[config.mk]
export PLATFORM = asap7
export DESIGN_NAME = alu_4bit
export DESIGN_NICKNAME = d
export VERILOG_FILES = /design/src/rtl/alu4_pkg.sv /design/src/rtl/alu4_addsub.sv /design/src/rtl/alu_4bit.sv
export SDC_FILE = /design/constraint.sdc
export NUM_CORES = 1
export LEC_CHECK = 0
export ABC_AREA = 1
export BUFFER_PORTS_ARGS = -buffer_cell BUFx2_ASAP7_75t_R
export CAP_MARGIN = 20
export CORE_UTILIZATION = 57
export CORNER = BC
export CTS_BUF_LIST = BUFx4_ASAP7_75t_R
export DETAILED_ROUTE_END_ITERATION = 16
export PLACE_DENSITY_LB_ADDON = 0.12
export SLEW_MARGIN = 15
export SYNTH_ARGS = -nofsm -noshare
export SYNTH_HDL_FRONTEND = slang
export SYNTH_SLANG_ARGS = --single-unit
[constraint.sdc]
# times in ps, capacitances in fF
create_clock -name clk -period 360 [get_ports clk]
set_clock_uncertainty 5 [all_clocks]
set_input_delay 18 -clock clk [delete_from_list [all_inputs] [get_ports clk]]
set_output_delay 18 -clock clk [all_outputs]
set_load 3 [all_outputs]
[src/rtl/alu4_pkg.sv]
// Shared definitions for the 4-bit ALU: operand width, opcode encodings and
// the packed condition-flag record used by the execution stage.
package alu4_pkg;

   localparam int WIDTH = 4;

   localparam logic [2:0] OP_NOTA = 3'b000;
   localparam logic [2:0] OP_NOTB = 3'b001;
   localparam logic [2:0] OP_AND  = 3'b010;
   localparam logic [2:0] OP_OR   = 3'b011;
   localparam logic [2:0] OP_XOR  = 3'b100;
   localparam logic [2:0] OP_XNOR = 3'b101;
   localparam logic [2:0] OP_ADD  = 3'b110;
   localparam logic [2:0] OP_SUB  = 3'b111;

   typedef struct packed {
      logic c;
      logic n;
      logic z;
      logic v;
   } alu4_flags_t;

endpackage

[src/rtl/alu4_addsub.sv]
// 4-bit carry-lookahead adder/subtractor shared by ADD and SUB.
// Subtraction is a + ~b + 1: operand B is inverted and the carry-in is 1.
module alu4_addsub
   import alu4_pkg::*;
(
   input  logic [WIDTH-1:0] a,
   input  logic [WIDTH-1:0] b,
   input  logic             sub,
   output logic [WIDTH-1:0] sum,
   output logic             cout,
   output logic             ovf
);

   logic [WIDTH-1:0] b_x;
   logic [WIDTH-1:0] gen;
   logic [WIDTH-1:0] prop;
   logic [WIDTH:0]   cy;

   assign b_x  = b ^ {WIDTH{sub}};
   assign gen  = a & b_x;
   assign prop = a ^ b_x;

   // Every carry is formed directly from generate/propagate terms and the
   // carry-in, so no carry ripples through the lower bit positions.
   assign cy[0] = sub;
   assign cy[1] = gen[0] | (prop[0] & cy[0]);
   assign cy[2] = gen[1] | (prop[1] & gen[0]) | (prop[1] & prop[0] & cy[0]);
   assign cy[3] = gen[2] | (prop[2] & gen[1]) | (prop[2] & prop[1] & gen[0])
                | (prop[2] & prop[1] & prop[0] & cy[0]);
   assign cy[4] = gen[3] | (prop[3] & gen[2]) | (prop[3] & prop[2] & gen[1])
                | (prop[3] & prop[2] & prop[1] & gen[0])
                | (prop[3] & prop[2] & prop[1] & prop[0] & cy[0]);

   assign sum  = prop ^ cy[WIDTH-1:0];
   assign cout = cy[WIDTH];
   // Two's-complement overflow: carry into the sign bit differs from carry out.
   assign ovf  = cy[WIDTH] ^ cy[WIDTH-1];

endmodule

[src/rtl/alu_4bit.sv]
// 4-bit ALU execution stage: eight logic/arithmetic ops with NZCV flags.
// Default build registers result and flags (1-cycle latency, async reset).
// Define ALU4_BYPASS_EN to remove the output registers; outputs then follow
// a, b and op combinationally and clk/reset are left unused.
module alu_4bit
   import alu4_pkg::*;
(
   input  logic             clk,
   input  logic             reset,
   input  logic [WIDTH-1:0] a,
   input  logic [WIDTH-1:0] b,
   input  logic [2:0]       op,
   output logic [WIDTH-1:0] result,
   output logic             c,
   output logic             n,
   output logic             z,
   output logic             v
);

   logic [WIDTH-1:0] sum_p0;
   logic             cout_p0;
   logic             ovf_p0;
   logic             is_sub_p0;
   logic [WIDTH-1:0] res_p0;
   alu4_flags_t      flags_p0;

   assign is_sub_p0 = (op == OP_SUB);

   alu4_addsub u_addsub (
      .a    (a),
      .b    (b),
      .sub  (is_sub_p0),
      .sum  (sum_p0),
      .cout (cout_p0),
      .ovf  (ovf_p0)
   );

   // Stage p0: operation mux and flag derivation; C and V only for ADD/SUB.
   always_comb begin
      res_p0   = '0;
      flags_p0 = '0;
      unique case (op)
         OP_NOTA: res_p0 = ~a;
         OP_NOTB: res_p0 = ~b;
         OP_AND:  res_p0 = a & b;
         OP_OR:   res_p0 = a | b;
         OP_XOR:  res_p0 = a ^ b;
         OP_XNOR: res_p0 = ~(a ^ b);
         OP_ADD,
         OP_SUB: begin
            res_p0     = sum_p0;
            flags_p0.c = cout_p0;
            flags_p0.v = ovf_p0;
         end
         default: res_p0 = '0;
      endcase
      flags_p0.n = res_p0[WIDTH-1];
      flags_p0.z = (res_p0 == '0);
   end

`ifdef ALU4_BYPASS_EN
   logic unused_clk_rst;
   assign unused_clk_rst = clk ^ reset;

   assign result = res_p0;
   assign c      = flags_p0.c;
   assign n      = flags_p0.n;
   assign z      = flags_p0.z;
   assign v      = flags_p0.v;
`else
   logic [WIDTH-1:0] res_p1;
   alu4_flags_t      flags_p1;

   // Stage p1: capture result and flags; reset clears everything, Z included.
   always_ff @(posedge clk or posedge reset) begin
      if (reset) begin
         res_p1   <= '0;
         flags_p1 <= '0;
      end else begin
         res_p1   <= res_p0;
         flags_p1 <= flags_p0;
      end
   end

   assign result = res_p1;
   assign c      = flags_p1.c;
   assign n      = flags_p1.n;
   assign z      = flags_p1.z;
   assign v      = flags_p1.v;
`endif

endmodule

# Yosys cells after proc, flatten, opt, wreduce, memory -nomap -nowiden
# Index checks and enable logic that the tools add are counted.
[op_classes]
n_mul = 0
bitwise = 37
n_mux = 3
n_reduce_logical = 3
shift = 0
n_lt_le_gt_ge = 0
eq_ne = 7
add_sub_neg = 0
div = 0
[op_table]
columns = ["cell", "count"]
rows = [
  ["$pmux W4 S7", 1],
  ["$and A1 B1 Y1", 16],
  ["$xor A4 B4 Y4", 4],
  ["$eq A3 B3 Y1 const B", 4],
  ["$not A4 Y4", 3],
  ["$or A1 B1 Y1", 10],
  ["$and A4 B4 Y4", 2],
  ["$eq A3 B2 Y1 const B", 2],
  ["$logic_not A4 Y1", 1],
  ["$or A4 B4 Y4", 1],
  ["$eq A3 B1 Y1 const B", 1],
  ["$logic_not A3 Y1", 1],
  ["$mux W1", 2],
  ["$reduce_or A2 Y1", 1],
  ["$xor A1 B1 Y1", 1],
]
[word_totals]
latchBits = 0
reg_bits = 8
input_bits = 13
mem_count = 0
wordCells = 55
mem_bits_ro = 0
ram_bits = 0

# Depth between registers and ports, before layout
# Gate-level depths: netlist (run 1).
[logic_depth]
ltp_word = 10
mapped_depth = 14
ltp_nobuf = 13

# Cells and area by module
# Synthesis (run 1) repeated with hierarchy kept, for this count alone.
[hier_totals]
hier_cells = 147
area_unflattened_um2 = 17.277
[by_module_without_submodules]
columns = ["mod", "cells_each", "instances", "area_per_inst_um2"]
rows = [
  ["alu_4bit", 110, 1, 13.078],
  ["alu4_addsub", 37, 1, 4.199],
]

# Worst setup path after synthesis (run 1)
# Ideal clock, no wire load.
[synth_path]
path_type = "input to register"
startpoint = "in op[2]"
endpoint = "reg flags_p1 (netlist bit z)"
arrival_ps = 260.8
cell_stages = 14
setup_slack_ps = 79.1
path_buffers = 1
cell_sequence = "BUFx12f NAND2x2 NOR2x1 XOR2x2 FAx1 INVx1 FAx1 FAx1 NOR2x1 AOI21x1 NAND2x1 NOR2x1 NAND2x1 NOR3x1"
[synth_lines]
columns = ["element", "line_no", "rtl"]
rows = [
  ["start: declaration", "alu_4bit.sv:12", "input logic [2:0] op,"],
  ["end signal: assignment", "alu_4bit.sv:81", "flags_p1 <= flags_p0;"],
  ["end: declaration", "alu_4bit.sv:72", "alu4_flags_t flags_p1;"],
]

==> run_results.csv, run 1 <==
group,metric,value,unit
status,status,"finished clean",
timing,hold_viol,0,
global_route,use_m3,0.124,
global_route,grt_max_degree,12,
cts,cts_hold_buf,2,
cells_and_area,nNetsFinal,155,
global_route,grt_pass1_wl,387,µm
cells_and_area,antenna_cells_inserted,0,
global_route,grt_use_total,0.0638,
detailed_routing,dr.pass1.iters,2,
timing,worst_slew_pin_slew,55.1,ps
floorplan,die_area,47.3,µm²
critical_path,crit_type,"in -> reg",
power,power_leakage,8.71,nW
timing,rsz0062_at_grt,"false",
timing,clock.fmax,3.47,GHz
timing,hold_slack,7.16,ps
cts,ctsResizeCount,0,
cells_and_area,syn_to_final_growth,17.7,%
timing,tns,0,ps
place,placed_area,15.4,µm²
power,pwr_density_cell,7760,nW/µm²
synth,synth_top_flop_cell,"DFFASRHQNx1",
floorplan,initial_utilization,0.615,
synth,syn_area,13.6,µm²
global_route,grt_pass1_vias,925,
cts,cts_max_level,1,
floorplan,die_w,6.88,µm
critical_path,start_kind,"input port",
place,io_buffers,20,
cts,cts_inserted_buffers,3,
floorplan,rows,17,
timing,drv_slew,0,
synth,synth_area_per_cell,0.123,µm²
synth,synth_common_cells,"21 x NOR2x1, 18 x INVx1, 14 x NAND2x1",
global_route,use_m2,0.132,
timing,period_minus_slack,288,ps
cts,clk_pin_slew,9,ps
detailed_routing,wl_m4,16,µm
cts,clockBufferDepth,2,
synth,yosysMostFrequentCell,"NOR2x1",
detailed_routing,routedLengthm2,81,µm
worst_hold_path,hp-class,"in -> reg",
run,max_cap_violations,0,
cells_and_area,fillCellCount,129,
detailed_routing,drc,0,
synth,yosysTopAreaCellShare,0.195,
timing,setup_slack,71.7,ps
global_route,grt_overflow_total,0,
detailed_routing,detail-route-antenna-nets,0,
place,gp_congestion,0.485,
detailed_routing,totalWireLength,216,µm
synth,synth_cell_types,26,
synth,synthArstFlopShare,1.00,
floorplan,io_pins,21,
cts,root_buffer,"BUFx4",
global_route,grt-busiest-layer,"M2",
critical_path,cp-end-kind,"flop",
detailed_routing,wl_per_cell,1.26,µm
synth,yosysTopAreaCell,"DFFASRHQNx1",
synth,ys_warn_count,1,
detailed_routing,drt_iter0_markers,17,
cts,clock-sinks,7,
synth,yosys_register_bits,7,
synth,yosys-top-cells-area,"DFFASRHQNx1 20%, NOR2x1 14%, NAND2x1 9.0%, NOR3x1 7.1%, XOR2x2 7.1%",
timing,finalSetupViolations,0,
cts,cts_tree,"done",
cells_and_area,layout-drive-gt1-share,0.312,
critical_path,critPathMaxFanout,11,
global_route,use_m4,0.0283,
critical_path,required,375,ps
floorplan,die_y,6.88,µm
detailed_routing,via_count,914,
synth,syn_inst,110,
floorplan,core-area,22.1,µm²
place,dp_hpwl,181,µm
cells_and_area,finish.instance_area,16.0,µm²
timing,worst_slew_margin_rel,0.828,
detailed_routing,wl_m3,106,µm
synth,ys_seq_area_frac,0.195,
cts,postCtsSetupBuffers,0,
power,irDropWorstVdd,0.00471,V
detailed_routing,vias_per_cell,5.31,
timing,fin_crit_sh,0.801,
place,pre_cts_ws,37.1,ps
critical_path,cp.arrival,304,ps
[cell usage in the layout, fill, tap and decap left out]
master and n:
BUFx2 22, NOR2x1 21, INVx1 18, NAND2x1 14, DFFASRHQNx1 7, TIEHIx1 7, XOR2x2 6, NOR3x1 6
AOI21x1 5, AND3x1 4, NAND3x1 4, BUFx4 4, FAx1 3, NAND2x2 2, NOR2x2 2, AND2x2 2
OAI21x1 2, INVx4 1, XNOR2x2 1, OR4x1 1, INVx2 1, INVx6 1, OAI22x1 1, AO22x1 1
XOR2x1 1, OR2x2 1
[cells by family (layout without fill, tap and decap cells)]
family          count (synthesis)  in the layout  synth area share
fa+ha+maj                       3              3            0.0451
simple gates                   57             57             0.439
flops                           7              7             0.195
buf+inv                        25             47             0.141
other cells                     1              7           0.00322
xor+xnor                        8              8            0.0956
compound gates                  9              9            0.0806
[through the flow]
| stage | utilization | total power [mW] | cells |
|---|---|---|---|
| after global routing | 0.724 | 0.129 | 172 |
| final | 0.724 | 0.124 | 172 |
| after global placement | 0.699 | 0.0866 | 166 |
| after detailed placement | 0.699 | 0.0871 | 166 |
| after CTS | 0.724 | 0.125 | 172 |
| after floorplan | - | 0.0777 | 116 |
[registers in the layout, indices dropped and copies added, names as in the netlist]
register  cells
c             1
n             1
result        3
v             1
z             1
[per-layer routing]
metal,vias to the layer above,share of wire
M1,373,-
M2,488,0.38
M3,42,0.49
M4,11,0.074
M5,0,0.046
M6,0,0
M7,-,0
[critical path, cell delays in order]
cell     delay (ps)
BUFx2            28
NAND2x2          25
NOR2x1           22
XOR2x2           28
FAx1             17
INVx1            14
FAx1             33
FAx1             50
NOR2x1           15
AOI21x1          12
NAND2x1           9
NOR2x1           11
NAND2x1           9
NOR3x1            9
[where the power goes]
group | total, mW | switching (mW) | internal (mW) | leakage [nW]
Combinational | 0.0587 | 0.0352 | 0.0235 | 7.62
Sequential | 0.0283 | 0.00111 | 0.0272 | 0.780
Clock | 0.0370 | 0.0108 | 0.0263 | 0.304
[final timing paths]
check,startpoint,end,slack [ps],cells after the start
min,a[0],result[0],7,3
min in group asynchronous,reset,result[2],12,4
max in group asynchronous,reset,n,329,4
max,op[2],z,72,14
[final cells by class]
class	count	area (µm²)	area share
well taps	34	0.991	0.0620
inverters	21	1.05	0.0657
tie cells	7	0.306	0.0192
repair buffers	22	1.60	0.100
clock buffers	4	0.408	0.0255
multi-input cells	77	8.97	0.561
flip-flops and latches	7	2.65	0.166
No activity file was read; power rests on OpenSTA's default activity.
==> run 2, diff against run 1 <==
--- a/config.mk
+++ b/config.mk
@@ -8,7 +8,7 @@
 export ABC_AREA = 1
 export BUFFER_PORTS_ARGS = -buffer_cell BUFx2_ASAP7_75t_R
 export CAP_MARGIN = 20
-export CORE_UTILIZATION = 57
+export CORE_UTILIZATION = 51
 export CORNER = BC
 export CTS_BUF_LIST = BUFx4_ASAP7_75t_R
 export DETAILED_ROUTE_END_ITERATION = 16
==> constraint.sdc (replaced) <==
# times in ps, capacitances in fF
create_clock -name clk -period 250 [get_ports clk]
set_clock_uncertainty 5 [all_clocks]
set_input_delay 12.5 -clock clk [delete_from_list [all_inputs] [get_ports clk]]
set_output_delay 12.5 -clock clk [all_outputs]
set_load 3 [all_outputs]
==> run_results.csv, run 2 (synthesized netlist as in run 1, its figures left out) <==
group,metric,value,unit
status,status,"finished clean",
place,pre_cts_ws,-7.69,ps
power,finalPower,0.183,mW
cells_and_area,final_cell_mix,"22 x BUFx2, 20 x NOR2x1, 18 x INVx1, 14 x NAND2x1",
place,gp_congestion,0.480,
detailed_routing,drt_iter0_markers,20,
global_route,grt_overflow_total,0,
critical_path,cp.arrival,235,ps
cts,cts_tree,"done",
global_route,grt_pass1_wl,408,µm
detailed_routing,totalWireLength,221,µm
global_route,grt_pass1_vias,973,
critical_path,start_kind,"input port",
place,io_buffers,20,
timing,clock.fmax,4.55,GHz
floorplan,die_y,7.16,µm
cts,cts_max_level,1,
global_route,grt_max_degree,11,
timing,rsz0062_at_grt,"false",
cells_and_area,nNetsFinal,163,
critical_path,crit_top_cell,"FAx1",
cells_and_area,fillCellCount,149,
critical_path,cp-end-kind,"flop",
cells_and_area,syn_to_final_growth,24.2,%
floorplan,die_area,51.3,µm²
timing,worst_slew_margin_rel,0.849,
cts,clock-sinks,7,
cts,clk_pin_slew,9,ps
run,max_cap_violations,0,
detailed_routing,via_count,947,
timing,fin_crit_sh,0.880,
timing,period_minus_slack,220,ps
cts,root_buffer,"BUFx4",
timing,drv_slew,0,
critical_path,crit_type,"in -> reg",
cts,ctsResizeCount,0,
detailed_routing,detail-route-antenna-nets,0,
cts,clockBufferDepth,2,
detailed_routing,wl_per_cell,1.21,µm
timing,finalSetupViolations,0,
critical_path,cp_top_family,"adder cells",
cells_and_area,post-route-util,0.676,
timing,hold_viol,0,
global_route,grt_use_total,0.0611,
timing,tns,0,ps
detailed_routing,dr.pass1.iters,2,
floorplan,rows,18,
floorplan,initial_utilization,0.544,
critical_path,critPathMaxFanout,2,
detailed_routing,wl_m3,112,µm
floorplan,io_pins,21,
critical_path,max_stage_delay,44,ps
critical_path,required,265,ps
timing,setup_slack,30.0,ps
cells_and_area,largest_reg_flops,3,
detailed_routing,vias_per_cell,5.20,
detailed_routing,drc,0,
detailed_routing,routedLengthm2,78,µm
power,pwr_density_cell,10800,nW/µm²
timing,hold_slack,2.76,ps
cells_and_area,final_common_cell,"BUFx2",
timing,worst_slew_pin_slew,48.2,ps
cts,cts_inserted_buffers,3,
worst_hold_path,hp-class,"in -> reg",
floorplan,die_w,7.16,µm
power,irDropWorstVdd,0.00693,V
critical_path,critPathBufInv,2,
critical_path,crit_chain,"BUFx2 > NAND2x2 > NOR2x2 > XOR2x2 > FAx1 > INVx1 > FAx1 > FAx1 > NOR2x1 > AOI21x1 > NAND2x1 > NOR2x1 > NAND2x1 > NOR3x1",
detailed_routing,wl_m4,22,µm
cells_and_area,layout-drive-gt1-share,0.356,
critical_path,slowest_stage,"FAx1",
place,dp_hpwl,200,µm
cells_and_area,antenna_cells_inserted,0,
floorplan,core-area,24.9,µm²
power,power_leakage,9.39,nW
[run 2: cell count changes in the layout (fill, tap and decap cells not counted)]
cell    delta
NOR2x1     -1
BUFx3      +7
BUFx6f     +1
NOR2x2     +1
[run 2: tightest hold or removal path, cell delays in order]
cell	delay, ps
BUFx2	12
AND3x1	18
AOI21x1	9
[run 2: final cells by class]
cell class	instances	area, µm²	share of cell area
multi-input combinational	77	9.03	0.535
sequential	7	2.65	0.157
timing repair buffer	30	2.36	0.140
inverter	21	1.05	0.0623
tap	36	1.05	0.0623
clock buffer	4	0.408	0.0242
tie	7	0.306	0.0182
[run 2: power breakdown]
| group | internal, mW | leakage [nW] | switching, mW |
|---|---|---|---|
| Clock | 0.0378 | 0.304 | 0.0147 |
| Combinational | 0.0376 | 8.31 | 0.0520 |
| Sequential | 0.0391 | 0.780 | 0.00148 |
| Total | 0.115 | 9.39 | 0.0681 |
[run 2: through the flow]
stage | cell area (µm²) | cells
2_1_floorplan | 13.9 | 116
3_3_place_gp | 16.3 | 176
3_5_place_dp | 16.3 | 176
4_1_cts | 16.9 | 182
5_1_grt | 16.9 | 182
6_report | 16.9 | 182
[run 2: timing repair]
action | CTS | global route
hold buffers | 2 | 0
setup buffers | 0 | 0
endpoints found under the hold margin | 7 | 0
[run 2: per-layer routing]
| layer | vias up | share of wire | GRT usage |
|---|---|---|---|
| M7 | - | 0 | 0 |
| M6 | 0 | 0 | 0 |
| M5 | 0 | 0.036 | 0.0169 |
| M4 | 10 | 0.10 | 0.0240 |
| M3 | 44 | 0.51 | 0.129 |
| M2 | 505 | 0.35 | 0.126 |
| M1 | 388 | - | - |
[run 2: path summary, 6_finish.rpt]
check	slack, ps	depth (start not counted)	end	startpoint
max	30	14	z	op[1]
min in group asynchronous	5	4	v	reset
min	3	3	result[0]	a[0]
max in group asynchronous	225	4	result[1]	reset
